The PDK used here is IHP SG13G2 with a modified .lib file: the timing, capacitance and power values were changed, while the .lef, .gds and wire RC files are unchanged. All results below are for the modified .lib, and differ from what the original PDK gives.

--- src/rtl/ifm_tile_scheduler_if.sv ---
// Downstream bus from ifm_tile_scheduler to the img2col_ifm / ifm_buffer pair.
// master = scheduler side, slave = img2col/buffer side.
interface ifm_tile_scheduler_if #(
  parameter int ADDR_W = 10,
  parameter int DIM_W  = 6
);
  logic              buf_empty;
  logic              i2c_ready;
  logic              i2c_ifm_start;
  logic [ADDR_W-1:0] base_addr;
  logic              addr_valid;
  logic [3:0]        ksize;
  logic [DIM_W-1:0]  tile_length;
  logic [DIM_W-1:0]  tile_height;

  modport master (
    input  buf_empty, i2c_ready,
    output i2c_ifm_start, base_addr, addr_valid, ksize, tile_length, tile_height
  );

  modport slave (
    output buf_empty, i2c_ready,
    input  i2c_ifm_start, base_addr, addr_valid, ksize, tile_length, tile_height
  );
endinterface

--- src/rtl/ifm_tile_scheduler.sv ---
// Walks overlapping img2col tiles across an ifm in raster order, one start pulse per tile.
// Optional watchdog on the img2col busy/ready cycle: define IFM_SCHED_TIMEOUT_EN.
module ifm_tile_scheduler #(
  parameter int ADDR_W      = 10,
  parameter int DIM_W       = 6,
  parameter int TIMEOUT_CYC = 4096
) (
  input  logic              clock,
  input  logic              rst,
  input  logic              cfg_start,
  input  logic [ADDR_W-1:0] cfg_base_addr,
  input  logic [DIM_W-1:0]  cfg_ifm_width,
  input  logic [DIM_W-1:0]  cfg_ifm_height,
  input  logic [DIM_W-1:0]  cfg_tile_length,
  input  logic [DIM_W-1:0]  cfg_tile_height,
  input  logic [3:0]        cfg_ksize,
  ifm_tile_scheduler_if.master dn,
  output logic              busy,
  output logic [7:0]        tile_cnt,
  output logic              done,
  output logic              err
);

  localparam int OW = DIM_W + 1;
  localparam int PW = 2 * DIM_W + 1;

  typedef enum logic [2:0] {
    IDLE,
    WAIT_BUF,
    ISSUE,
    WAIT_BUSY,
    WAIT_DONE,
    NEXT,
    DONE
  } state_t;

  state_t state, state_nxt;

  logic [ADDR_W-1:0] base_q;
  logic [DIM_W-1:0]  ifm_w_q, ifm_h_q;
  logic [OW-1:0]     col_off, row_off;
  logic [OW-1:0]     h_step, v_step, col_lim, row_lim, col_step, row_step;
  logic [OW-1:0]     col_nxt, row_nxt;
  logic [PW-1:0]     row_prod;
  logic [ADDR_W-1:0] tile_addr;
  logic              row_fin, row_last, last_tile;
  logic              cfg_bad;
  logic              timeout_hit;

  assign cfg_bad = (cfg_ksize == 4'd0)
                || (OW'(cfg_ksize) > OW'(cfg_tile_length))
                || (OW'(cfg_ksize) > OW'(cfg_tile_height))
                || (cfg_tile_length > cfg_ifm_width)
                || (cfg_tile_height > cfg_ifm_height);

  // Tile stepping; the final tile of a row/column is clamped flush to the ifm edge.
  assign h_step    = OW'(dn.tile_length) - OW'(dn.ksize) + OW'(1);
  assign v_step    = OW'(dn.tile_height) - OW'(dn.ksize) + OW'(1);
  assign col_lim   = OW'(ifm_w_q) - OW'(dn.tile_length);
  assign row_lim   = OW'(ifm_h_q) - OW'(dn.tile_height);
  assign col_step  = col_off + h_step;
  assign row_step  = row_off + v_step;
  assign row_fin   = (col_off + OW'(dn.tile_length)) == OW'(ifm_w_q);
  assign row_last  = (row_off + OW'(dn.tile_height)) == OW'(ifm_h_q);
  assign last_tile = row_fin && row_last;
  assign col_nxt   = row_fin ? '0 : ((col_step < col_lim) ? col_step : col_lim);
  assign row_nxt   = row_fin ? ((row_step < row_lim) ? row_step : row_lim) : row_off;

  assign row_prod  = PW'(row_off) * PW'(ifm_w_q);
  assign tile_addr = base_q + ADDR_W'(row_prod) + ADDR_W'(col_off);

  always_ff @(posedge clock) begin
    if (rst) state <= IDLE;
    else     state <= state_nxt;
  end

  always_comb begin
    state_nxt = state;
    case (state)
      IDLE:      if (cfg_start && !cfg_bad) state_nxt = WAIT_BUF;
      WAIT_BUF:  if (dn.buf_empty) state_nxt = ISSUE;
      ISSUE:     state_nxt = WAIT_BUSY;
      WAIT_BUSY: if (!dn.i2c_ready) state_nxt = WAIT_DONE;
      WAIT_DONE: if (dn.i2c_ready) state_nxt = NEXT;
      NEXT:      state_nxt = last_tile ? DONE : WAIT_BUF;
      DONE:      state_nxt = IDLE;
      default:   state_nxt = IDLE;
    endcase
    if (timeout_hit) state_nxt = IDLE;
  end

  always_comb begin
    busy          = (state != IDLE);
    done          = (state == DONE);
    dn.addr_valid = (state == ISSUE) || (state == WAIT_BUSY) || (state == WAIT_DONE);
  end

`ifdef IFM_SCHED_TIMEOUT_EN
  localparam int TO_W = $clog2(TIMEOUT_CYC + 1);
  logic [TO_W-1:0] to_cnt;
  logic            in_wait;

  assign in_wait     = (state == WAIT_BUSY) || (state == WAIT_DONE);
  assign timeout_hit = in_wait && (to_cnt == TO_W'(TIMEOUT_CYC - 1));

  always_ff @(posedge clock) begin
    if (rst)                               to_cnt <= '0;
    else if (!in_wait || state_nxt != state) to_cnt <= '0;
    else                                   to_cnt <= to_cnt + 1'b1;
  end
`else
  logic unused_timeout;
  assign unused_timeout = (TIMEOUT_CYC > 0);
  assign timeout_hit    = 1'b0;
`endif

  // The start pulse is registered off ISSUE so img2col sees a stable base_addr first.
  always_ff @(posedge clock) begin
    if (rst) begin
      dn.i2c_ifm_start <= 1'b0;
      dn.base_addr     <= '0;
      dn.ksize         <= '0;
      dn.tile_length   <= '0;
      dn.tile_height   <= '0;
      base_q           <= '0;
      ifm_w_q          <= '0;
      ifm_h_q          <= '0;
      col_off          <= '0;
      row_off          <= '0;
      tile_cnt         <= '0;
      err              <= 1'b0;
    end else begin
      dn.i2c_ifm_start <= (state == ISSUE);
      err              <= timeout_hit;
      case (state)
        IDLE: begin
          if (cfg_start) begin
            base_q         <= cfg_base_addr;
            ifm_w_q        <= cfg_ifm_width;
            ifm_h_q        <= cfg_ifm_height;
            dn.tile_length <= cfg_tile_length;
            dn.tile_height <= cfg_tile_height;
            dn.ksize       <= cfg_ksize;
            if (cfg_bad) begin
              err <= 1'b1;
            end else begin
              col_off  <= '0;
              row_off  <= '0;
              tile_cnt <= '0;
            end
          end
        end
        WAIT_BUF: begin
          if (dn.buf_empty) dn.base_addr <= tile_addr;
        end
        WAIT_DONE: begin
          if (dn.i2c_ready && !timeout_hit && tile_cnt != 8'hFF) tile_cnt <= tile_cnt + 8'd1;
        end
        NEXT: begin
          col_off <= col_nxt;
          row_off <= row_nxt;
        end
        default: ;
      endcase
    end
  end

endmodule

--- src/flat_wrapper.sv ---
// flat-port wrapper written by rule: the top's interface ports become plain ports
module ifm_tile_scheduler_flat 
#(
  parameter int ADDR_W      = 10,
  parameter int DIM_W       = 6,
  parameter int TIMEOUT_CYC = 4096
)
  (clock, rst, cfg_start, cfg_base_addr, cfg_ifm_width, cfg_ifm_height, cfg_tile_length, cfg_tile_height, cfg_ksize, busy, tile_cnt, done, err, dn_buf_empty, dn_i2c_ready, dn_i2c_ifm_start, dn_base_addr, dn_addr_valid, dn_ksize, dn_tile_length, dn_tile_height);
  ifm_tile_scheduler_if #(.ADDR_W(ADDR_W), .DIM_W(DIM_W)) dn_i ();
  input  logic clock;
  input  logic rst;
  input  logic cfg_start;
  input  logic [ADDR_W-1:0] cfg_base_addr;
  input  logic [DIM_W-1:0] cfg_ifm_width;
  input  logic [DIM_W-1:0] cfg_ifm_height;
  input  logic [DIM_W-1:0] cfg_tile_length;
  input  logic [DIM_W-1:0] cfg_tile_height;
  input  logic [3:0] cfg_ksize;
  output logic busy;
  output logic [7:0] tile_cnt;
  output logic done;
  output logic err;
  input wire logic [$bits(dn_i.buf_empty)-1:0] dn_buf_empty;
  input wire logic [$bits(dn_i.i2c_ready)-1:0] dn_i2c_ready;
  output wire logic [$bits(dn_i.i2c_ifm_start)-1:0] dn_i2c_ifm_start;
  output wire logic [$bits(dn_i.base_addr)-1:0] dn_base_addr;
  output wire logic [$bits(dn_i.addr_valid)-1:0] dn_addr_valid;
  output wire logic [$bits(dn_i.ksize)-1:0] dn_ksize;
  output wire logic [$bits(dn_i.tile_length)-1:0] dn_tile_length;
  output wire logic [$bits(dn_i.tile_height)-1:0] dn_tile_height;
  assign dn_i.buf_empty = dn_buf_empty;
  assign dn_i.i2c_ready = dn_i2c_ready;
  assign dn_i2c_ifm_start = dn_i.i2c_ifm_start;
  assign dn_base_addr = dn_i.base_addr;
  assign dn_addr_valid = dn_i.addr_valid;
  assign dn_ksize = dn_i.ksize;
  assign dn_tile_length = dn_i.tile_length;
  assign dn_tile_height = dn_i.tile_height;
  ifm_tile_scheduler #(.ADDR_W(ADDR_W), .DIM_W(DIM_W), .TIMEOUT_CYC(TIMEOUT_CYC)) u_core (.clock(clock), .rst(rst), .cfg_start(cfg_start), .cfg_base_addr(cfg_base_addr), .cfg_ifm_width(cfg_ifm_width), .cfg_ifm_height(cfg_ifm_height), .cfg_tile_length(cfg_tile_length), .cfg_tile_height(cfg_tile_height), .cfg_ksize(cfg_ksize), .dn(dn_i), .busy(busy), .tile_cnt(tile_cnt), .done(done), .err(err));
endmodule
--- config.mk ---
export PLATFORM = ihp-sg13g2
export DESIGN_NAME = ifm_tile_scheduler_flat
export DESIGN_NICKNAME = d
export VERILOG_FILES = /design/src/rtl/ifm_tile_scheduler_if.sv /design/src/rtl/ifm_tile_scheduler.sv /design/src/flat_wrapper.sv
export SDC_FILE = /design/constraint.sdc
export NUM_CORES = 1
export LEC_CHECK = 0
export ABC_AREA = 1
export ABC_CLOCK_PERIOD_IN_PS = 4000
export BUFFER_PORTS_ARGS = -buffer_cell sg13g2_buf_2
export CORE_ASPECT_RATIO = 0.8
export CORE_UTILIZATION = 25
export DETAILED_ROUTE_END_ITERATION = 8
export LIB_FILES = /design/modified/sg13g2_stdcell_typ_1p20V_25C.lib
export SYNTH_ARGS = -nofsm -noshare
export SYNTH_HDL_FRONTEND = slang
export SYNTH_SLANG_ARGS = --single-unit
--- constraint.sdc ---
create_clock -name clock -period 4 [get_ports clock]
set_clock_uncertainty 0.05 [all_clocks]
set_input_delay 0.6 -clock clock [delete_from_list [all_inputs] [get_ports clock]]
set_output_delay 0.6 -clock clock [all_outputs]
set_load 0.02 [all_outputs]
--- ihp-sg13g2_excerpts/config.mk ---
# From ihp-sg13g2/config.mk (excerpt)
# A value set with ?= is a default, which the design's own settings replace.
export DONT_USE_CELLS += \
sg13g2_lgcp_1 \
sg13g2_sighold \
sg13g2_slgcp_1 \
sg13g2_dfrbp_2
export MIN_ROUTING_LAYER    ?= Metal2
export MAX_ROUTING_LAYER    ?= Metal5
--- ihp-sg13g2_excerpts/tech.lef ---
# From ihp-sg13g2/lef/sg13g2_tech.lef (excerpt)
LAYER Metal2
  TYPE ROUTING ;
  DIRECTION VERTICAL ;
  PITCH 0.48 ;
  WIDTH 0.20 ;
END Metal2
LAYER Metal3
  TYPE ROUTING ;
  DIRECTION HORIZONTAL ;
  PITCH 0.42 ;
  WIDTH 0.20 ;
END Metal3
LAYER Metal4
  TYPE ROUTING ;
  DIRECTION VERTICAL ;
  PITCH 0.48 ;
  WIDTH 0.20 ;
END Metal4
LAYER Metal5
  TYPE ROUTING ;
  DIRECTION HORIZONTAL ;
  PITCH 0.42 ;
  WIDTH 0.20 ;
END Metal5
# From ihp-sg13g2/lef/sg13g2_stdcell.lef (excerpt)
SITE CoreSite
  CLASS CORE ;
  SIZE 0.48 BY 3.78 ;
END CoreSite
--- ihp-sg13g2_excerpts/setRC.tcl ---
# From ihp-sg13g2/setRC.tcl (excerpt)
# Resistance in kohm and capacitance in pF, per um of wire. Final timing uses extracted values instead.
set_layer_rc -layer Metal2 -resistance 2.53519E-03 -capacitance 1.69121E-04
set_layer_rc -layer Metal3 -resistance 1.54329E-03 -capacitance 1.82832E-04
set_layer_rc -layer Metal4 -resistance 6.31424E-04 -capacitance 1.66454E-04
set_layer_rc -layer Metal5 -resistance 6.84051E-04 -capacitance 8.57431E-05
set_wire_rc -signal -resistance 2.07259E-03 -capacitance 1.73072E-04
set_wire_rc -clock -resistance 2.48603E-03 -capacitance 1.44812E-04
--- ihp-sg13g2_excerpts/modified/cells.lib ---
/* Modified .lib (not the original IHP SG13G2 values) */
/* Excerpt of the modified library that the flow read. It holds, for a selection of cell families,
   the type with the most instances after synthesis of run 1. Some cells of the worst setup path
   after synthesis of run 1 are included. Delay tables are given for some arcs of that path, cut to
   the rows and columns near its slews and loads. Where several tables fit an arc's edges, the
   slowest sets its delay; tables that set no delay on this path are left out. The other tables are
   samples, cut to their first index points. Other cells, attributes and tables are omitted. */
/* /design/modified/sg13g2_stdcell_typ_1p20V_25C.lib (modified) */
library (sg13g2_stdcell_typ_1p20V_25C) {
  delay_model : table_lookup;
  capacitive_load_unit (1,pf);
  leakage_power_unit : "1pW";
  time_unit : "1ns";
  voltage_unit : "1V";
  nom_voltage : 1.2;
  power_lut_template (POWER_7x7ds1) {
    variable_1 : input_transition_time;
    variable_2 : total_output_net_capacitance;
  }
  lu_table_template (TIMING_DELAY_7x7ds1) {
    variable_1 : input_net_transition;
    variable_2 : total_output_net_capacitance;
  }
  power_lut_template (passive_POWER_7x1ds1) {
    variable_1 : input_transition_time;
  }
  cell (sg13g2_a21oi_1) {
    area : 9.072;
    cell_leakage_power : 114.477;
    pin (Y) {
      direction : "output";
      function : "!((A1*A2)+B1)";
      max_capacitance : 0.3;
      timing () {
        related_pin : "A1";
        timing_sense : negative_unate;
        timing_type : combinational;
        cell_rise (TIMING_DELAY_7x7ds1) {
          index_1 ("0.0186, 0.0966");
          index_2 ("0.001, 0.0234");
          values ( \
            "0.0591069, 0.225166", \
            "0.0915362, 0.266064" \
          );
        }
      }
    }
    pin (A1) {
      direction : "input";
      capacitance : 0.00289336;
      rise_capacitance : 0.00286648;
      fall_capacitance : 0.00292024;
    }
    pin (A2) {
      direction : "input";
      capacitance : 0.00292751;
      rise_capacitance : 0.00297199;
      fall_capacitance : 0.00288303;
    }
    pin (B1) {
      direction : "input";
      capacitance : 0.00276316;
      rise_capacitance : 0.00283085;
      fall_capacitance : 0.00269548;
    }
  }
  cell (sg13g2_and2_1) {
    area : 9.072;
    cell_leakage_power : 105.96;
    pin (X) {
      direction : "output";
      function : "(A*B)";
      max_capacitance : 0.3;
      timing () {
        related_pin : "A";
        timing_sense : positive_unate;
        timing_type : combinational;
        cell_rise (TIMING_DELAY_7x7ds1) {
          index_1 ("0.0186, 0.0966, 0.174");
          index_2 ("0.001, 0.0234");
          values ( \
            "0.0948054, 0.193167", \
            "0.140837, 0.24059", \
            "0.171044, 0.271979" \
          );
        }
      }
    }
    pin (A) {
      direction : "input";
      capacitance : 0.00284767;
      rise_capacitance : 0.00284969;
      fall_capacitance : 0.00284563;
    }
    pin (B) {
      direction : "input";
      capacitance : 0.00284045;
      rise_capacitance : 0.00290024;
      fall_capacitance : 0.00278067;
    }
  }
  cell (sg13g2_buf_1) {
    area : 7.2576;
    cell_leakage_power : 161.063;
    pin (X) {
      direction : "output";
      function : "A";
      max_capacitance : 0.3;
      timing () {
        related_pin : "A";
        timing_sense : positive_unate;
        timing_type : combinational;
        cell_rise (TIMING_DELAY_7x7ds1) {
          index_1 ("0.0186, 0.0966, 0.174");
          index_2 ("0.001, 0.0234");
          values ( \
            "0.055665, 0.129153", \
            "0.0929312, 0.167135", \
            "0.116243, 0.191272" \
          );
        }
      }
    }
    pin (A) {
      direction : "input";
      capacitance : 0.00276134;
      rise_capacitance : 0.00279713;
      fall_capacitance : 0.00272554;
    }
  }
  cell (sg13g2_dfrbpq_1) {
    area : 48.9888;
    cell_leakage_power : 653.46;
    pin (Q) {
      direction : "output";
      function : "IQ";
      max_capacitance : 0.3;
      timing () {
        related_pin : "CLK";
        timing_sense : non_unate;
        timing_type : rising_edge;
        cell_rise (TIMING_DELAY_7x7ds1) {
          index_1 ("0.0186, 0.0966");
          index_2 ("0.039, 0.0648");
          values ( \
            "0.222492, 0.282863", \
            "0.254633, 0.314703" \
          );
        }
      }
    }
    pin (CLK) {
      direction : "input";
      capacitance : 0.00235423;
      rise_capacitance : 0.00252395;
      fall_capacitance : 0.00215622;
      internal_power () {
        rise_power (passive_POWER_7x1ds1) {
          index_1 ("0.0186, 0.0966, 0.174");
          values ( \
            "0.00972118, 0.00938124, 0.00940447" \
          );
        }
      }
    }
    pin (D) {
      direction : "input";
      capacitance : 0.00120668;
      rise_capacitance : 0.0011981;
      fall_capacitance : 0.00121526;
    }
    pin (RESET_B) {
      direction : "input";
      capacitance : 0.00432366;
      rise_capacitance : 0.0043321;
      fall_capacitance : 0.00431662;
    }
    ff (IQ,IQN) {
      clear : "RESET_B'";
      clocked_on : "CLK";
      next_state : "D";
    }
  }
  cell (sg13g2_inv_1) {
    area : 5.4432;
    cell_leakage_power : 45.3623;
    pin (Y) {
      direction : "output";
      function : "!(A)";
      max_capacitance : 0.3;
      timing () {
        related_pin : "A";
        timing_sense : negative_unate;
        timing_type : combinational;
        cell_rise (TIMING_DELAY_7x7ds1) {
          index_1 ("0.0186, 0.0966, 0.174");
          index_2 ("0.001, 0.0234");
          values ( \
            "0.0250889, 0.103574", \
            "0.0485967, 0.155402", \
            "0.0603403, 0.196457" \
          );
        }
      }
    }
    pin (A) {
      direction : "input";
      capacitance : 0.00312552;
      rise_capacitance : 0.00318193;
      fall_capacitance : 0.00306912;
    }
  }
  cell (sg13g2_mux2_1) {
    area : 18.144;
    cell_leakage_power : 280.826;
    pin (X) {
      direction : "output";
      function : "(!S*A0)+(S*A1)";
      max_capacitance : 0.3;
      timing () {
        related_pin : "A0";
        timing_sense : positive_unate;
        timing_type : combinational;
        cell_rise (TIMING_DELAY_7x7ds1) {
          index_1 ("0.0186, 0.0966, 0.174");
          index_2 ("0.001, 0.0234, 0.039");
          values ( \
            "0.0878716, 0.166418, 0.21579", \
            "0.127371, 0.206288, 0.255768", \
            "0.154251, 0.234161, 0.283799" \
          );
        }
      }
    }
    pin (A0) {
      direction : "input";
      capacitance : 0.00311422;
      rise_capacitance : 0.00316177;
      fall_capacitance : 0.00306665;
    }
    pin (A1) {
      direction : "input";
      capacitance : 0.00323076;
      rise_capacitance : 0.00327813;
      fall_capacitance : 0.0031834;
    }
    pin (S) {
      direction : "input";
      capacitance : 0.00565635;
      rise_capacitance : 0.00570818;
      fall_capacitance : 0.00560451;
    }
  }
  cell (sg13g2_nand2_1) {
    area : 7.2576;
    cell_leakage_power : 107.244;
    pin (Y) {
      direction : "output";
      function : "!(A*B)";
      max_capacitance : 0.3;
      timing () {
        related_pin : "B";
        timing_sense : negative_unate;
        timing_type : combinational;
        cell_fall (TIMING_DELAY_7x7ds1) {
          index_1 ("0.0966, 0.174");
          index_2 ("0.001, 0.0234");
          values ( \
            "0.0883477, 0.244289", \
            "0.109477, 0.290611" \
          );
        }
      }
    }
    pin (A) {
      direction : "input";
      capacitance : 0.00265506;
      rise_capacitance : 0.00269343;
      fall_capacitance : 0.00261668;
    }
    pin (B) {
      direction : "input";
      capacitance : 0.00273987;
      rise_capacitance : 0.00284835;
      fall_capacitance : 0.00263138;
    }
  }
  cell (sg13g2_nor2_1) {
    area : 7.2576;
    cell_leakage_power : 91.2159;
    pin (Y) {
      direction : "output";
      function : "!(A+B)";
      max_capacitance : 0.3;
      timing () {
        related_pin : "B";
        timing_sense : negative_unate;
        timing_type : combinational;
        cell_rise (TIMING_DELAY_7x7ds1) {
          index_1 ("0.0186, 0.0966");
          index_2 ("0.001, 0.0234");
          values ( \
            "0.034026, 0.161169", \
            "0.0559856, 0.19506" \
          );
        }
        cell_fall (TIMING_DELAY_7x7ds1) {
          index_1 ("0.0186, 0.0966");
          index_2 ("0.001, 0.0234");
          values ( \
            "0.0210612, 0.070791", \
            "0.0414686, 0.11499" \
          );
        }
      }
      internal_power () {
        related_pin : "B";
        rise_power (POWER_7x7ds1) {
          index_1 ("0.0186, 0.0966, 0.174");
          index_2 ("0.001, 0.0234");
          values ( \
            "0.00154586, 0.001835", \
            "0.00148813, 0.00165971", \
            "0.00159477, 0.0016444" \
          );
        }
      }
    }
    pin (A) {
      direction : "input";
      capacitance : 0.00288865;
      rise_capacitance : 0.00286157;
      fall_capacitance : 0.00291572;
    }
    pin (B) {
      direction : "input";
      capacitance : 0.00277311;
      rise_capacitance : 0.00284313;
      fall_capacitance : 0.00270307;
    }
  }
  cell (sg13g2_nor2b_2) {
    area : 12.7008;
    pin (Y) {
      direction : "output";
      function : "!(A+!B_N)";
      max_capacitance : 0.6;
      timing () {
        related_pin : "B_N";
        timing_sense : positive_unate;
        timing_type : combinational;
        cell_fall (TIMING_DELAY_7x7ds1) {
          index_1 ("0.0186, 0.0966");
          index_2 ("0.001, 0.0468");
          values ( \
            "0.0672476, 0.124586", \
            "0.102566, 0.160912" \
          );
        }
      }
    }
    pin (A) {
      direction : "input";
      capacitance : 0.00538807;
      rise_capacitance : 0.00553658;
      fall_capacitance : 0.00523956;
    }
    pin (B_N) {
      direction : "input";
      capacitance : 0.00254645;
      rise_capacitance : 0.00258877;
      fall_capacitance : 0.00250412;
    }
  }
  cell (sg13g2_nor3_2) {
    area : 16.3296;
    pin (Y) {
      direction : "output";
      function : "!(A+B+C)";
      max_capacitance : 0.6;
      timing () {
        related_pin : "C";
        timing_sense : negative_unate;
        timing_type : combinational;
        cell_rise (TIMING_DELAY_7x7ds1) {
          index_1 ("0.0186, 0.0966, 0.174");
          index_2 ("0.001, 0.0468, 0.078");
          values ( \
            "0.044446, 0.243385, 0.375129", \
            "0.0667463, 0.271525, 0.403957", \
            "0.0804395, 0.30091, 0.433287" \
          );
        }
      }
    }
    pin (A) {
      direction : "input";
      capacitance : 0.00547171;
      rise_capacitance : 0.00540921;
      fall_capacitance : 0.0055342;
    }
    pin (B) {
      direction : "input";
      capacitance : 0.00546421;
      rise_capacitance : 0.00546264;
      fall_capacitance : 0.00546577;
    }
    pin (C) {
      direction : "input";
      capacitance : 0.00529326;
      rise_capacitance : 0.00545599;
      fall_capacitance : 0.00513051;
    }
  }
  cell (sg13g2_o21ai_1) {
    area : 9.072;
    cell_leakage_power : 93.7136;
    pin (Y) {
      direction : "output";
      function : "!((A1+A2)*B1)";
      max_capacitance : 0.3;
      timing () {
        related_pin : "A1";
        timing_sense : negative_unate;
        timing_type : combinational;
        cell_rise (TIMING_DELAY_7x7ds1) {
          index_1 ("0.0186, 0.0966, 0.174");
          index_2 ("0.001, 0.0234");
          values ( \
            "0.0755309, 0.252699", \
            "0.107744, 0.289316", \
            "0.128689, 0.320654" \
          );
        }
      }
    }
    pin (A1) {
      direction : "input";
      capacitance : 0.0032704;
      rise_capacitance : 0.00336025;
      fall_capacitance : 0.00318055;
    }
    pin (A2) {
      direction : "input";
      capacitance : 0.00324038;
      rise_capacitance : 0.00342171;
      fall_capacitance : 0.00305905;
    }
    pin (B1) {
      direction : "input";
      capacitance : 0.00311334;
      rise_capacitance : 0.00320063;
      fall_capacitance : 0.00302605;
    }
  }
  cell (sg13g2_or2_1) {
    area : 9.072;
    cell_leakage_power : 108.001;
    pin (X) {
      direction : "output";
      function : "(A+B)";
      max_capacitance : 0.3;
      timing () {
        related_pin : "A";
        timing_sense : positive_unate;
        timing_type : combinational;
        cell_rise (TIMING_DELAY_7x7ds1) {
          index_1 ("0.0186, 0.0966");
          index_2 ("0.001, 0.0234");
          values ( \
            "0.049039, 0.106437", \
            "0.0813714, 0.139224" \
          );
        }
      }
    }
    pin (A) {
      direction : "input";
      capacitance : 0.00271563;
      rise_capacitance : 0.00270523;
      fall_capacitance : 0.00272601;
    }
    pin (B) {
      direction : "input";
      capacitance : 0.00252683;
      rise_capacitance : 0.00258386;
      fall_capacitance : 0.0024698;
    }
  }
  cell (sg13g2_tiehi) {
    area : 7.2576;
    cell_leakage_power : 58.6468;
    pin (L_HI) {
      direction : "output";
      function : "1";
    }
  }
  cell (sg13g2_xnor2_1) {
    area : 14.5152;
    cell_leakage_power : 167.5;
    pin (Y) {
      direction : "output";
      function : "!(A^B)";
      max_capacitance : 0.3;
      internal_power () {
        related_pin : "B";
        rise_power (POWER_7x7ds1) {
          index_1 ("0.0186, 0.0966");
          index_2 ("0.001, 0.0234, 0.039");
          values ( \
            "0.00588645, 0.00586198, 0.00572844", \
            "0.00563693, 0.00575359, 0.00572524" \
          );
        }
      }
    }
    pin (A) {
      direction : "input";
      capacitance : 0.0062964;
      rise_capacitance : 0.00633358;
      fall_capacitance : 0.00625923;
    }
    pin (B) {
      direction : "input";
      capacitance : 0.00569891;
      rise_capacitance : 0.00572276;
      fall_capacitance : 0.00567505;
    }
  }
  cell (sg13g2_xor2_1) {
    area : 14.5152;
    pin (X) {
      direction : "output";
      function : "(A^B)";
      max_capacitance : 0.3;
      timing () {
        related_pin : "B";
        timing_sense : positive_unate;
        timing_type : combinational;
        when : "!A";
        cell_fall (TIMING_DELAY_7x7ds1) {
          index_1 ("0.0186, 0.0966, 0.174");
          index_2 ("0.001, 0.0234, 0.039");
          values ( \
            "0.0825838, 0.144714, 0.180608", \
            "0.114422, 0.178025, 0.214227", \
            "0.136102, 0.201305, 0.237941" \
          );
        }
      }
    }
    pin (A) {
      direction : "input";
      capacitance : 0.0064347;
      rise_capacitance : 0.00651129;
      fall_capacitance : 0.00635811;
    }
    pin (B) {
      direction : "input";
      capacitance : 0.00575188;
      rise_capacitance : 0.00584278;
      fall_capacitance : 0.00566098;
    }
  }
}
(results with the modified .lib)
* Word-level counts from Yosys, hierarchy flattened
Index checks and enable logic that the tools add are counted. W data, S select, Z words.
Operators by class: reduce and logical (&&, ||, !) cells 22, multiply operators 1, bitwise gates (word level) 2, muxes and demuxes 19, equality and inequality tests 17, add/subtract/negate cells 13, order comparisons 6
Operator list (number):
- $mux W7 | 6
- $pmux W7 S2 | 2
- $mux W8 | 3
- $pmux W3 S6 | 1
- $pmux W8 S2 | 1
- $mux W3 | 5
- $add A7 B1 Y7 const B | 2
- $add A7 B6 Y7 | 2
- $add A7 B7 Y7 | 2
- $eq A7 B6 Y1 | 2
- $lt A7 B7 Y1 | 2
- $sub A6 B4 Y7 | 2
- $sub A6 B6 Y7 | 2
- $gt A4 B6 Y1 | 2
- $gt A6 B6 Y1 | 2
- $ne A2 B2 Y1 const B | 6
- $reduce_and A4 Y1 | 3
- $add A10 B10 Y10 | 1
- $add A10 B7 Y10 | 1
- $mul A7 B6 Y10 | 1
- $eq A3 B3 Y1 const B | 3
- $add A8 B1 Y8 const B | 1
- $ne A8 B8 Y1 const B | 1
- $eq A3 B2 Y1 const B | 2
- 14 further kinds | 25
Word-level totals: register bits after elaboration 75, logic and storage cells 93

* Depth between registers and ports, before layout
Gate-level depths: netlist of run 1.
depth in word-level cells 9, depth in mapped cells 31, depth with buffers taken out 30

* Worst setup path before layout of run 1
OpenSTA, ideal clock, no wires.
path kind register to register, start point register u_core.ifm_w_q[4], end point register u_core.dn.base_addr[9] (netlist name), stages on the path, launching flop included 23, arrival 2.006 ns, data required time 3.851 ns, setup slack 1.845 ns, clock period less this slack 2.155 ns, setup time 0.099 ns, buffers on the path 0, cells stage by stage dfrbpq_1 > nand2_1 > nor2_2 > nor3_2 > nor2_2 > xnor2_1 > xnor2_1 > nor2_2 > nor2_2 > nor2_1 > nor2_2 > nor2_2 > nor2_2 > nor2_2 > nand2b_1 > xor2_1 > nor2b_2 > nor2b_2 > nor2b_2 > nor2_1 > nor2b_2 > nor3_2 > nor2b_2
Between the ends: cells in the longest elaborated chain, start to end 3
RTL lines:
- start: declaration | RTL line ifm_tile_scheduler.sv:40 | logic [DIM_W-1:0] ifm_w_q, ifm_h_q;
- start signal: assignment | RTL line ifm_tile_scheduler.sv:139 | ifm_w_q <= cfg_ifm_width;
- $mul A7 B6 Y10 | RTL line ifm_tile_scheduler.sv:69 | assign row_prod = PW'(row_off) * PW'(ifm_w_q);
- $add A10 B10 Y10 | RTL line ifm_tile_scheduler.sv:70 | assign tile_addr = base_q + ADDR_W'(row_prod) + ADDR_W'(col_off);
- $add A10 B7 Y10 | RTL line ifm_tile_scheduler.sv:70
Every way passes these cells. A chain may end at the register's enable or synchronous reset.

* Final worst setup path of run 1
start point register u_core.row_off[3], end point register u_core.dn.base_addr[9] (netlist name)
Between the ends: cells in the longest elaborated chain, start to end 3
RTL lines:
- start: declaration | RTL line ifm_tile_scheduler.sv:41 | logic [OW-1:0] col_off, row_off;
- start signal: assignment | RTL line ifm_tile_scheduler.sv:161 | row_off <= row_nxt;
- $mul A7 B6 Y10 | RTL line ifm_tile_scheduler.sv:69
- $add A10 B10 Y10 | RTL line ifm_tile_scheduler.sv:70
- $add A10 B7 Y10 | RTL line ifm_tile_scheduler.sv:70
Every way passes these cells.

* Use of the excerpt's cells after synthesis of run 1
Instances and area:
- nor2_1 | number 299, area of all instances 2170.0 um^2
- inv_1 | number 126, area of all instances 685.8 um^2
- xnor2_1 | number 117, area of all instances 1698.3 um^2
- dfrbpq_1 | number 75, area of all instances 3674.2 um^2
- a21oi_1 | number 73, area of all instances 662.3 um^2
- nand2_1 | number 38, area of all instances 275.8 um^2
- xor2_1 | number 28, area of all instances 406.4 um^2
- buf_1 | number 19, area of all instances 137.9 um^2
- o21ai_1 | number 16, area of all instances 145.2 um^2
- nor2b_2 | number 14, area of all instances 177.8 um^2
- nor3_2 | number 13, area of all instances 212.3 um^2
- and2_1 | number 3, area of all instances 27.2 um^2
- mux2_1 | number 1, area of all instances 18.1 um^2
- or2_1 | number 1, area of all instances 9.1 um^2
- tiehi | number 1, area of all instances 7.3 um^2
- other types (20) | number 274, area of all instances 2893.7 um^2
- total | number 1098, area of all instances 13201.3 um^2

* Worst setup path after synthesis of run 1, arc by arc
OpenSTA, ideal clock, no wires.
Start of the path: path kind register to register, launch clock arrival 0.0000 ns
Arcs:
- dfrbpq_1 | pins CLK to Q, edge in and out rise to rise, input transition 0.0000 ns, fanout 5, load 0.0427 pF, arc delay 0.2234 ns
- nand2_1 | pins B to Y, edge in and out rise to fall, input transition 0.1515 ns, fanout 3, load 0.0148 pF, arc delay 0.2106 ns
- nor2_2 | pins A to Y, edge in and out fall to rise, input transition 0.1584 ns, fanout 3, load 0.0138 pF, arc delay 0.1152 ns
- nor3_2 | pins B to Y, edge in and out rise to fall, input transition 0.0842 ns, fanout 3, load 0.0136 pF, arc delay 0.0651 ns
- nor2_2 | pins B to Y, edge in and out fall to rise, input transition 0.0438 ns, fanout 2, load 0.0092 pF, arc delay 0.0617 ns
- xnor2_1 | pins A to Y, edge in and out rise to rise, input transition 0.0573 ns, fanout 3, load 0.0169 pF, arc delay 0.1667 ns
- xnor2_1 | pins B to Y, edge in and out rise to rise, input transition 0.1790 ns, fanout 1, load 0.0055 pF, arc delay 0.1392 ns
- nor2_2 | pins B to Y, edge in and out rise to fall, input transition 0.1022 ns, fanout 4, load 0.0157 pF, arc delay 0.0690 ns
- nor2_2 | pins B to Y, edge in and out fall to rise, input transition 0.0462 ns, fanout 2, load 0.0057 pF, arc delay 0.0515 ns
- nor2_1 | pins B to Y, edge in and out rise to fall, input transition 0.0445 ns, fanout 1, load 0.0056 pF, arc delay 0.0396 ns
- nor2_2 | pins A to Y, edge in and out fall to rise, input transition 0.0425 ns, fanout 2, load 0.0082 pF, arc delay 0.0659 ns
- nor2_2 | pins B to Y, edge in and out rise to fall, input transition 0.0519 ns, fanout 2, load 0.0079 pF, arc delay 0.0375 ns
- nor2_2 | pins B to Y, edge in and out fall to rise, input transition 0.0396 ns, fanout 1, load 0.0055 pF, arc delay 0.0489 ns
- nor2_2 | pins B to Y, edge in and out rise to fall, input transition 0.0425 ns, fanout 3, load 0.0102 pF, arc delay 0.0380 ns
- nand2b_1 | pins A_N to Y, edge in and out fall to fall, input transition 0.0453 ns, fanout 2, load 0.0083 pF, arc delay 0.1553 ns
- xor2_1 | pins B to X, edge in and out fall to fall, input transition 0.0940 ns, fanout 2, load 0.0054 pF, arc delay 0.1258 ns
- nor2b_2 | pins B_N to Y, edge in and out fall to fall, input transition 0.0655 ns, fanout 2, load 0.0079 pF, arc delay 0.0972 ns
- nor2b_2 | pins A to Y, edge in and out fall to rise, input transition 0.0300 ns, fanout 2, load 0.0114 pF, arc delay 0.0625 ns
- nor2b_2 | pins A to Y, edge in and out rise to fall, input transition 0.0634 ns, fanout 2, load 0.0054 pF, arc delay 0.0364 ns
- nor2_1 | pins B to Y, edge in and out fall to rise, input transition 0.0267 ns, fanout 1, load 0.0055 pF, arc delay 0.0623 ns
- nor2b_2 | pins A to Y, edge in and out rise to fall, input transition 0.0634 ns, fanout 1, load 0.0051 pF, arc delay 0.0361 ns
- nor3_2 | pins C to Y, edge in and out fall to rise, input transition 0.0258 ns, fanout 1, load 0.0055 pF, arc delay 0.0663 ns
- nor2b_2 | pins A to Y, edge in and out rise to fall, input transition 0.0702 ns, fanout 1, load 0.0012 pF, arc delay 0.0318 ns
At the end point: arrival 2.0061 ns, data required time 3.8511 ns, setup slack 1.8450 ns

(results with the modified .lib)
==> results of run 1 <==
==> logic make-up (layout without fill, tap and decap cells) <==
| kind of cell | Yosys count | after routing | share of synthesized area, % |
|---|---|---|---|
| simple gates | 590 | 590 | 37.76 |
| buf+inv | 174 | 270 | 9.841 |
| xor+xnor | 145 | 145 | 15.94 |
| compound gates | 112 | 112 | 8.437 |
| flops | 75 | 75 | 27.83 |
| other cells | 1 | 75 | 0.05498 |
| mux | 1 | 1 | 0.1374 |
==> placed cells by master, fill, tap and decap left out, types with 8 or more instances in the layout <==
cell      instances
dfrbpq_1         75
nor3_2           13
nor4_1            8
nand2b_1          9
tiehi            75
nor2b_2          14
buf_1            32
a21oi_1          73
nor3_1          106
o21ai_1          16
buf_2            81
buf_16           16
xnor2_1         117
nor2_2           33
nand2_2           9
a221oi_1          8
xor2_1           28
nor2_1          299
inv_1           126
nand2_1          38
nor2b_1          53
==> registers in the layout, summed over array words and instances (netlist names), 3 cells and up <==
| name | count |
|---|---|
| u_core.state | 3 |
| u_core.ifm_h_q | 6 |
| u_core.dn.tile_length | 6 |
| u_core.tile_cnt | 8 |
| u_core.base_q | 10 |
| u_core.col_off | 7 |
| u_core.row_off | 7 |
| u_core.dn.ksize | 4 |
| u_core.dn.base_addr | 10 |
| u_core.ifm_w_q | 6 |
| u_core.dn.tile_height | 6 |
==> critical path, cell delays in order, from the launching register on <==
cell	delay [ns]
dfrbpq_1	0.28
inv_8	0.06
buf_1	0.18
nor2_1	0.09
nor2_1	0.05
nor2_2	0.06
nand2_1	0.09
nand2b_1	0.12
xnor2_1	0.13
xor2_1	0.19
inv_1	0.10
nor3_2	0.12
nor2_2	0.06
nor2_2	0.07
nor2_2	0.05
nor2_2	0.08
nand2b_1	0.16
xor2_1	0.15
nor2b_2	0.14
nor2b_2	0.05
nor2b_2	0.05
nor3_1	0.05
nor3_2	0.10
nor2b_2	0.04
==> power groups by stage <==
stage | combinational (mW) | sequential, mW | clock [mW]
2_1_floorplan | 1.79 | 1.26 | 0
3_3_place_gp | 2.18 | 1.33 | 0
3_5_place_dp | 2.23 | 1.33 | 0
4_1_cts | 2.25 | 1.32 | 0.722
5_1_grt | 2.56 | 1.35 | 0.758
6_report | 2.27 | 1.31 | 0.703
==> layer usage <==
layer	part of all wire [%]	vias up
Metal2	50	3041
Metal1	-	3768
Metal3	48	111
Metal4	2.2	3
Metal5	0.12	-
==> area by class of cell <==
| type | count | share of cell area (%) |
|---|---|---|
| multi-input cells | 848 | 54.83 |
| flip-flops and latches | 75 | 24.50 |
| repair buffers | 108 | 6.208 |
| inverters | 140 | 5.591 |
| clock buffers | 22 | 5.240 |
| tie cells | 75 | 3.630 |
==> final timing paths <==
| check | to | slack (ns) | cells after the start |
|---|---|---|---|
| min | u_core.dn.base_addr[4]$_SDFFE_PP0P_ | 0.24 | 2 |
| max reg2reg | u_core.dn.base_addr[9]$_SDFFE_PP0P_ | 1.39 | 23 |
| min reg2reg | u_core.dn.base_addr[4]$_SDFFE_PP0P_ | 0.24 | 2 |
| max | u_core.dn.base_addr[9]$_SDFFE_PP0P_ | 1.39 | 23 |
==> stage by stage <==
| stage | instances | power, mW |
|---|---|---|
| after floorplan | 1172 | 3.046 |
| after global placement | 1246 | 3.513 |
| after detailed placement | 1246 | 3.566 |
| after CTS | 1268 | 4.292 |
| after global routing | 1268 | 4.663 |
| final | 1268 | 4.285 |
==> results by group, run 1 <==
Clock tree
  • Clock transition at the registers of the reported paths: roughly 0.030 ns
  • CTS tree: done
  • H-tree Lvls: 4
  • Post_cts resized: 0
  • Sink Count: 75
  • Clk root buf: buf_8
  • Num CTS Buffers: 17
  • Setup Fix Bufs, Post-CTS: 0
  • Max Root-Sink Buffers: 2
  • Worst skew pair latency: 0.38 ns
  • CTS Hold Buffers Added: 0

Yosys
  • Synth area leader: dfrbpq_1
  • Count leader, synth: nor2_1
  • Top cells by area, synth: dfrbpq_1 28%, nor2_1 16%, xnor2_1 13%
  • Synthesis warning total: 1
  • Synth cell count leaders: 299 x nor2_1, 126 x inv_1, 117 x xnor2_1, 106 x nor3_1, 75 x dfrbpq_1
  • Cells after Synth: 1,098
  • Synth Flop Type: dfrbpq_1
  • Mapped Area: 13,200 µm²
  • Yosys reg bits: 75
  • Sequential fraction of the synthesis area: between 20 and 30%
  • Syn avg cell area: 12.02 µm²
  • Count of cell types in the netlist: 35
  • Synth top area share: 27.83%

Floorplanning
  • Starting density of the core: between 20% and 30%
  • Tapcells: 0
  • Num rows: 54
  • Die area: about 70,000 µm²
  • Die Width: 291.9 µm
  • Core Region: about 52,000 µm²
  • Chip height: 240.5 µm
  • Io pins: 82

GRT
  • Largest net degree at the start of global routing: 17
  • Gr busiest metal: Metal2
  • Initial antenna violation count: 0
  • Vias in the first global route: 7,240
  • Global-route wire length before repair: 45,930 µm
  • GR Layer Usage Metal2: 12.59%
  • Metal4 Resource Use GR: 0%
  • Total gr overflow: 0
  • All-Layer GR Usage: 5.561%
  • GRT Metal3 Usage: 9.873%

Finish
  • Share of cells above drive strength 1: 14.83%
  • Fill count: 3,642
  • FF/Latch Area: 3674 µm²
  • Area Growth Syn to Fin: 13.58%
  • Fin area: 14,990 µm²
  • N_diodes: 0
  • Area of the multi-input gates: 8221 µm²
  • # nets final: 1,308
  • Utilization after layout: between 20% and 30%

Timing
  • Worst slew pin tran: 0.4235 ns
  • Highest Clock Rate: 0.3833 GHz
  • RSZ-0062 raised after global routing: no
  • Final period util: 65.23%
  • Max-fanout violation count: 1
  • Slew HR: 83.11%
  • Hold Fails Final Rpt: 0
  • Hold Slack: around 0.24 ns
  • Pins Over Slew Limit: 0
  • Sum Neg Setup Slack: 0 ns
  • Final min period: 2.609 ns
  • Final Worst Setup Slack: 1.391 ns
  • Setup violators final: 0

Pwr
  • Power per cell area: 285.8 nW/µm²
  • LEAKAGE: 2431 nW
  • Clock power share: ~16%
  • Combinational share of power: 52.9%
  • Flop pwr share: 30.7%
  • Peak supply drop: 7.253 mV
  • Pint: 2.292 mW
  • Switching Power: 1.990 mW
  • Sw frac: 46.45%

Route
  • DR WL Metal3: 13,880 µm
  • DR pass1 iterations: 4
  • Vias: between 6,000 and 7,000
  • Iter 0 DRT Violations: 296
  • DRT Metal2 WL: 14,530 µm
  • Final wirelength: between 20,000 and 30,000 µm
  • Drt drc: 0
  • ANT nets after route: 0
  • Vias/cell: around 5.5
  • Per-cell routed wire length: around 23 µm
  • Metal4 wire len: 640 µm

Outcome
  • Status: finished, violations left
  • Failing checks: fanout limit

Worst hold path
  • Hold Crit Class: reg2reg
  • Worst hold start: u_core.dn.base_addr[4]$_SDFFE_PP0P_

Critical path
  • Type of the worst setup path: reg2reg
  • Crit path required time: ~4.2 ns
  • Crit. End Element: flop
  • Crit-path max FO: 7
  • Startpoint Class: flop
  • R2R Path Start: u_core.row_off[3]$_SDFFE_PP0P_
  • Beginning of the critical path: u_core.row_off[3]$_SDFFE_PP0P_
  • WP data arrival: 2.85 ns

Flow run
  • Max-cap viol count: 0

Place
  • Area after DPL: around 14,000 µm²
  • RePlAce Congestion: 0.5149
  • Place WS: 1.248 ns
  • PortBufs: 81
  • Post-DP HPWL: 24,420 µm
(Power assumes the default switching activity.)
==> run 2, diff against run 1 <==
--- a/config.mk
+++ b/config.mk
@@ -6,7 +6,7 @@
 export NUM_CORES = 1
 export LEC_CHECK = 0
 export ABC_AREA = 1
-export ABC_CLOCK_PERIOD_IN_PS = 4000
+export ABC_CLOCK_PERIOD_IN_PS = 2700
 export BUFFER_PORTS_ARGS = -buffer_cell sg13g2_buf_2
 export CORE_ASPECT_RATIO = 0.8
 export CORE_UTILIZATION = 25
==> constraint.sdc (replaced) <==
create_clock -name clock -period 2.7 [get_ports clock]
set_clock_uncertainty 0.05 [all_clocks]
set_input_delay 0.405 -clock clock [delete_from_list [all_inputs] [get_ports clock]]
set_output_delay 0.405 -clock clock [all_outputs]
set_load 0.02 [all_outputs]
(results with the modified .lib)
==> run 2 against run 1 <==
Net effect: the run still ends with fanout limit unresolved; die area did not move; clock power rose by 49%; sequential share of layout area is 0.11 points lower; clock-buffer cell count unchanged; global-route usage is essentially flat; maximum frequency rose by 4.3%; design area rose by 0.59%; non-clock buffer count is 7 higher; flip-flop and latch count did not move; hold slack lost 0.073 ns; critical path type unchanged; critical endpoint unchanged.
==> results by group, run 2 (same netlist as run 1, synthesis figures left out) <==
Timing
  • Final min period: 2.501 ns (-0.1079 ns)
  • Sum Neg Setup Slack: 0 ns (unchanged)
  • Highest Clock Rate: 0.3998 GHz (+4.3%)
  • Max-fanout violation count: 1 (unchanged)
  • Hold Fails Final Rpt: 0 (unchanged)
  • Slew HR: 82.20% (-0.91 points)
  • Setup violators final: 0 (unchanged)
  • Pins Over Slew Limit: 0 (unchanged)
  • Worst slew pin tran: 0.4463 ns (+0.02279 ns)
  • Final Worst Setup Slack: 0.1988 ns (-1.192 ns)
  • Final period util: 92.64% (+27 points)

Place
  • RePlAce Congestion: 0.5188 (+0.76%)
  • Post-DP HPWL: 24,700 µm (+1.2%)
  • Place WS: 0.1338 ns (-1.114 ns)
  • Area after DPL: 14,240 µm² (+0.23%)
  • PortBufs: 81 (unchanged)

Route
  • Iter 0 DRT Violations: 309 (+4.4%)
  • DR pass1 iterations: 4 (unchanged)
  • Vias/cell: 5.430 (-0.55%)
  • Final wirelength: 29,520 µm (+1.5%)
  • Per-cell routed wire length: 23.15 µm (+0.91%)
  • Vias: 6,923 (unchanged)
  • Drt drc: 0 (unchanged)
  • ANT nets after route: 0 (unchanged)

Pwr
  • Switching Power: 2.965 mW (+49%)
  • Power per cell area: 423.5 nW/µm² (+48%)
  • Peak supply drop: 13.42 mV (+85%)
  • LEAKAGE: 2421 nW (-0.42%)
  • Flop pwr share: 30.4% (-0.3 points)
  • Pint: 3.420 mW (+49%)
  • Final Total Pwr: 6.388 mW (+49%)
  • Combinational share of power: 53.1% (+0.2 points)
  • Sw frac: 46.42% (about the same)
  • Clock power share: 16.5% (about the same)

Finish
  • N_diodes: 0 (unchanged)
  • Most frequent cells in the layout: 299 x nor2_1, 126 x inv_1, 117 x xnor2_1
  • Share of cells above drive strength 1: 15.61% (+0.78 points)
  • Fin area: 15,080 µm² (+0.59%)
  • # nets final: 1,315 (+0.54%)
  • Utilization after layout: 28.83% (+0.17 points)
  • Fill count: 3,643 (+0.027%)
  • Area Growth Syn to Fin: 14.25%
  • Most common cell after layout, fill and taps aside: nor2_1
  • Biggest regs: u_core.base_q x10, u_core.dn.base_addr x10, u_core.tile_cnt x8

Critical path
  • Crit-path max FO: 8 (+1)
  • Largest stage delay on the critical path: 0.24 ns (-0.04 ns)
  • Reg2Reg Setup Slack: 0.20 ns (-1.19 ns)
  • R2R Path Start: u_core.row_off[0]$_SDFFE_PP0P_
  • Beginning of the critical path: u_core.row_off[0]$_SDFFE_PP0P_
  • Most frequent CP cell: nor2b_2
  • Buffer and inverter count on the worst path: 2 (-1)
  • Crit. End Element: flop
  • Critical Path Stages: 25 (+8.7%)
  • Crit path required time: 2.93 ns (-1.31 ns)
  • R2R cell count: 25 (+8.7%)
  • Crit path max-delay family: simple AND/OR/NAND/NOR gates
  • Crit-path slowest cell: dfrbpq_1
  • Startpoint Class: flop
  • Worst Setup EP: u_core.dn.base_addr[9]$_SDFFE_PP0P_
  • FF-to-FF End: u_core.dn.base_addr[9]$_SDFFE_PP0P_
  • Type of the worst setup path: reg2reg
  • WP data arrival: 2.73 ns (-0.12 ns)

Floorplanning
  • Die area: 70,220 µm² (unchanged)
  • Core Region: 52,320 µm² (unchanged)
  • Die Width: 291.9 µm (unchanged)
  • Starting density of the core: 25.23% (unchanged)
  • Chip height: 240.5 µm (unchanged)
  • Num rows: 54 (unchanged)
  • Tapcells: 0 (unchanged)
  • Io pins: 82 (unchanged)

Clock tree
  • CTS Hold Buffers Added: 0 (unchanged)
  • Max Root-Sink Buffers: 2 (unchanged)
  • H-tree Lvls: 4 (unchanged)
  • Clk root buf: buf_8
  • Clock transition at the registers of the reported paths: 0.03 ns (about the same)
  • Num CTS Buffers: 17 (unchanged)
  • CTS tree: done
  • Worst skew pair latency: 0.38 ns (about the same)
  • Sink Count: 75 (unchanged)

GRT
  • Largest net degree at the start of global routing: 17 (unchanged)
  • All-Layer GR Usage: 5.577% (+0.016 points)
  • Global-route wire length before repair: 45,580 µm (-0.77%)
  • Vias in the first global route: 7,054 (-2.6%)
  • Total gr overflow: 0 (unchanged)
  • Initial antenna violation count: 0 (unchanged)

Worst hold path
  • Hold Crit Class: in2reg

Flow run
  • Max-cap viol count: 0 (unchanged)

Outcome
  • Failing checks: fanout limit
  • Status: finished, violations left
## run 2: worst register-to-register path, stage delays in order, from the launching register on
cell	delay [ns]
dfrbpq_1	0.24
inv_4	0.11
nor2_1	0.14
nand2_1	0.14
o21ai_1	0.07
buf_2	0.14
xnor2_1	0.07
nor2b_1	0.13
nor2_1	0.06
nor2_1	0.10
nor2_2	0.06
xnor2_1	0.10
nor2_2	0.06
nor2_1	0.11
nand2_2	0.12
a21oi_2	0.12
nor2_2	0.07
nor2b_2	0.06
nor2b_2	0.05
nor2b_2	0.05
nor2b_2	0.04
nor2b_2	0.07
nor2b_2	0.04
nor3_1	0.11
nor3_2	0.06
nor2b_2	0.04
## run 2: metrics by stage
stage / cells / hold WS (ns)
final: 1275 / 0.1641
after global routing: 1275 / 0.1371
after CTS: 1272 / 0.1359
after detailed placement: 1250 / 0.2261
after global placement: 1250 / 0.2170
after floorplan: 1172 / 0.2065
## run 2: layer usage
metal	part of all wire, %	wire [µm]	vias up	track usage, %
Metal1	-	-	3778	-
Metal2	50	14820	3039	12.55
Metal3	48	14160	106	9.917
Metal4	1.8	531	0	0.05505
Metal5	0	0	-	0
## run 2: worst min path at each step
stage / start / endpoint / depth (start not counted)
after CTS: cfg_base_addr[4] / u_core.base_q[4]$_SDFFE_PP0P_ / 3
after global routing: cfg_base_addr[1] / u_core.base_q[1]$_SDFFE_PP0P_ / 3
after detailed placement: u_core.tile_cnt[6]$_SDFFE_PP0P_ / u_core.tile_cnt[6]$_SDFFE_PP0P_ / 2
after floorplan: u_core.base_q[3]$_SDFFE_PP0P_ / u_core.base_q[3]$_SDFFE_PP0P_ / 2
final: cfg_base_addr[0] / u_core.base_q[0]$_SDFFE_PP0P_ / 3
after global placement: u_core.tile_cnt[6]$_SDFFE_PP0P_ / u_core.tile_cnt[6]$_SDFFE_PP0P_ / 2
## run 2: what timing repair did
action,CTS,global route
gates resized for setup,0,9
setup buffers,0,3
setup endpoints to repair,0,14
## run 2: area by class of cell
class	instances	area (µm²)	share of cell area, %
repair buffers	115	987.0	6.544
multi-input cells	848	8245	54.66
flip-flops and latches	75	3680	24.40
tie cells	75	544.3	3.609
inverters	140	841.9	5.582
clock buffers	22	785.6	5.209
## run 2: power groups by stage
stage	Sequential (mW)	Clock, mW	Combinational (mW)
after floorplan	1.87	0	2.65
after global placement	1.95	0	3.23
after detailed placement	1.96	0	3.29
after CTS	1.95	1.08	3.32
after global routing	1.99	1.12	3.82
final	1.94	1.05	3.39
==> run 3, diff against run 2 <==
--- a/config.mk
+++ b/config.mk
@@ -6,12 +6,13 @@
 export NUM_CORES = 1
 export LEC_CHECK = 0
 export ABC_AREA = 1
-export ABC_CLOCK_PERIOD_IN_PS = 2700
+export ABC_CLOCK_PERIOD_IN_PS = 2500
 export BUFFER_PORTS_ARGS = -buffer_cell sg13g2_buf_2
 export CORE_ASPECT_RATIO = 0.8
-export CORE_UTILIZATION = 25
+export CORE_UTILIZATION = 60
 export DETAILED_ROUTE_END_ITERATION = 8
 export LIB_FILES = /design/modified/sg13g2_stdcell_typ_1p20V_25C.lib
+export PLACE_DENSITY = 0.81
 export SYNTH_ARGS = -nofsm -noshare
 export SYNTH_HDL_FRONTEND = slang
 export SYNTH_SLANG_ARGS = --single-unit
==> constraint.sdc (replaced) <==
create_clock -name clock -period 2.5 [get_ports clock]
set_clock_uncertainty 0.05 [all_clocks]
set_input_delay 0.375 -clock clock [delete_from_list [all_inputs] [get_ports clock]]
set_output_delay 0.375 -clock clock [all_outputs]
set_load 0.02 [all_outputs]
(results with the modified .lib)
==> run 3 against run 2 <==
Net effect: the run still ends with fanout limit unresolved; flip-flop and latch count is the same; core utilization grew 45 points; sequential power grew 7%; global-route usage grew 5.5 points; clock-buffer cell count is the same; total power grew 15%; routed wire length shrank 6.0%; maximum frequency grew 3.9%; die area shrank 52%.
==> results by group, run 3 (same netlist as run 1, synthesis figures left out) <==
Timing
  • Worst slew pin tran: 0.2734 ns (-0.1728 ns)
  • RSZ-0062 raised after global routing: yes
  • Max-fanout violation count: 1 (unchanged)
  • Setup violators final: 0 (unchanged)
  • Pins Over Slew Limit: 0 (unchanged)
  • Highest Clock Rate: 0.4154 GHz (+3.9%)
  • Slew HR: 89.09% (+6.9 points)
  • Final min period: 2.407 ns (-0.09399 ns)
  • Final period util: 96.29% (+3.7 points)
  • Hold Fails Final Rpt: 0 (unchanged)

Floorplanning
  • Chip height: 167.7 µm (-30%)
  • Core Region: 21,220 µm² (-59%)
  • Io pins: 82 (unchanged)
  • Num rows: 34 (-37%)
  • Die area: 33,680 µm² (-52%)
  • Tapcells: 0 (unchanged)
  • Starting density of the core: 62.21% (+37 points)
  • Die Width: 200.8 µm (-31%)

Route
  • Drt drc: 0 (unchanged)
  • DR top layer: Metal5
  • Per-cell routed wire length: 21.04 µm (-9.1%)
  • Iter 0 DRT Violations: 432 (+40%)
  • Vias: 7,214 (+4.2%)
  • ANT nets after route: 0 (unchanged)
  • DRT Metal2 WL: 13,080 µm (-12%)
  • DR WL Metal3: 13,620 µm (-3.8%)
  • Metal4 wire len: 1015 µm (+91%)
  • DR pass1 iterations: 5 (+1)
  • Final wirelength: 27,750 µm (-6.0%)
  • Vias/cell: 5.469 (+0.73%)

Critical path
  • Cell breakdown of the critical path: xnor2_1 -> nand2_1 -> o21ai_1 -> xnor2_1 -> inv_2 -> o21ai_1 -> nor2b_2 -> nor2b_2 -> nor2_2 -> nor2_2 -> nor2_2 -> nor2_2 -> xor2_1 -> nor2_2 -> nor3_2 -> a21oi_2 -> nor2_2 -> nor2_2 -> nor2b_1 -> nor3_2 -> nor2_2 -> nor2_1
  • WP data arrival: 2.62 ns (-0.11 ns)
  • Type of the worst setup path: reg2reg
  • Crit-path slowest cell: dfrbpq_2
  • Largest stage delay on the critical path: 0.19 ns (-0.05 ns)
  • Crit-path max FO: 7 (-1)
  • Crit path max-delay family: simple AND/OR/NAND/NOR gates
  • Crit. End Element: flop
  • Startpoint Class: flop
  • Reg2Reg Setup Slack: 0.09 ns (-0.11 ns)
  • Most frequent CP cell: nor2_2
  • Crit path required time: 2.71 ns (-0.22 ns)
  • Buffer and inverter count on the worst path: 1 (-1)

GRT
  • Total gr overflow: 0 (unchanged)
  • Initial antenna violation count: 0 (unchanged)
  • Largest net degree at the start of global routing: 17 (unchanged)
  • Global-route wire length before repair: 43,960 µm (-3.5%)
  • All-Layer GR Usage: 11.08% (+5.5 points)
  • Vias in the first global route: 7,282 (+3.2%)

Clock tree
  • CTS tree: done
  • H-tree Lvls: 4 (unchanged)
  • Num CTS Buffers: 17 (unchanged)
  • CTS Hold Buffers Added: 0 (unchanged)
  • Worst skew pair latency: 0.37 ns (about the same)
  • Clk root buf: buf_8
  • Clock transition at the registers of the reported paths: 0.03 ns (about the same)
  • Max Root-Sink Buffers: 2 (unchanged)
  • Sink Count: 75 (unchanged)

Outcome
  • Status: finished, violations left
  • Failing checks: fanout limit

Finish
  • Most frequent cells in the layout: 277 x nor2_1, 123 x inv_1, 117 x xnor2_1
  • Fin area: 15,660 µm² (+3.8%)
  • Most common cell after layout, fill and taps aside: nor2_1
  • Share of cells above drive strength 1: 19.79% (+4.2 points)
  • Biggest regs: u_core.base_q x10, u_core.dn.base_addr x10, u_core.tile_cnt x8
  • # nets final: 1,359 (+3.3%)
  • N_diodes: 0 (unchanged)
  • Area Growth Syn to Fin: 18.65%

Place
  • PortBufs: 81 (unchanged)
  • Area after DPL: 14,360 µm² (+0.87%)
  • RePlAce Congestion: 0.5492 (+5.9%)
  • Post-DP HPWL: 22,220 µm (-10%)

Worst hold path
  • Hold Crit Class: in2reg

Pwr
  • Power per cell area: 468.8 nW/µm² (+11%)
  • Peak supply drop: 16.96 mV (+26%)
  • LEAKAGE: 469.5 nW (-81%)
  • Final Total Pwr: 7.343 mW (+15%)

Flow run
  • Max-cap viol count: 0 (unchanged)
-- run 3: cell count changes in the layout (fill, tap and decap cells not counted), sizes merged --
cell	before	now
buf	137	181
-- run 3: final cells by class --
cell class / instances / area, µm²
inverters: 140 / 851.0
fillers: 1023 / 5558
tie cells: 75 / 544.3
clock buffers: 22 / 785.6
flip-flops and latches: 75 / 3696
repair buffers: 159 / 1325
multi-input cells: 848 / 8462
-- run 3: metrics by stage --
step / setup WS (ns) / instances / hold slack [ns] / TNS [ns] / utilization [%]
2_1_floorplan: 0.3450 / 1172 / 0.2065 / 0 / -
3_3_place_gp: 0.02935 / 1265 / 0.2221 / 0 / 67.69
3_5_place_dp: -0.03246 / 1265 / 0.2270 / -0.04781 / 67.69
4_1_cts: 0.007941 / 1289 / 0.1106 / 0 / 71.49
5_1_grt: -0.1003 / 1319 / 0.1008 / -1.090 / 73.81
6_report: 0.09282 / 1319 / 0.1372 / 0 / 73.81
-- run 3: tightest hold or removal path: cells and delay by family --
kind / cells / cell delay [ns]
and+or+nand+nor: 2 / 0.09
buffers and inverters: 1 / 0.07
-- run 3: where the power goes --
group | internal [mW] | switching (mW) | total, mW
Clock | 0.673 | 0.451 | 1.12
Sequential | 1.78 | 0.294 | 2.08
Combinational | 1.39 | 2.75 | 4.14
Total | 3.85 | 3.49 | 7.34
-- run 3: what timing repair did --
item | CTS | global route
setup buffers | 2 | 30
pin swaps | 1 | 42
setup endpoints to repair | 3 | 20
resized for setup | 1 | 68
-- run 3: final timing paths --
path                                   start                         endpoint  cells after the start
max          u_core.dn.ksize[0]$_SDFFE_PP0P_   u_core.col_off[0]$_SDFFE_PP0P_                     22
min                        cfg_ifm_height[0]   u_core.ifm_h_q[0]$_SDFFE_PP0P_                      3
max reg2reg  u_core.dn.ksize[0]$_SDFFE_PP0P_   u_core.col_off[0]$_SDFFE_PP0P_                     22
min reg2reg  u_core.tile_cnt[6]$_SDFFE_PP0P_  u_core.tile_cnt[6]$_SDFFE_PP0P_                      2
-- run 3: routing by layer --
metal	track usage, %	up-vias
Metal4	0.1039	5
Metal1	-	3866
Metal5	0	-
Metal3	20.26	187
Metal2	24.18	3156
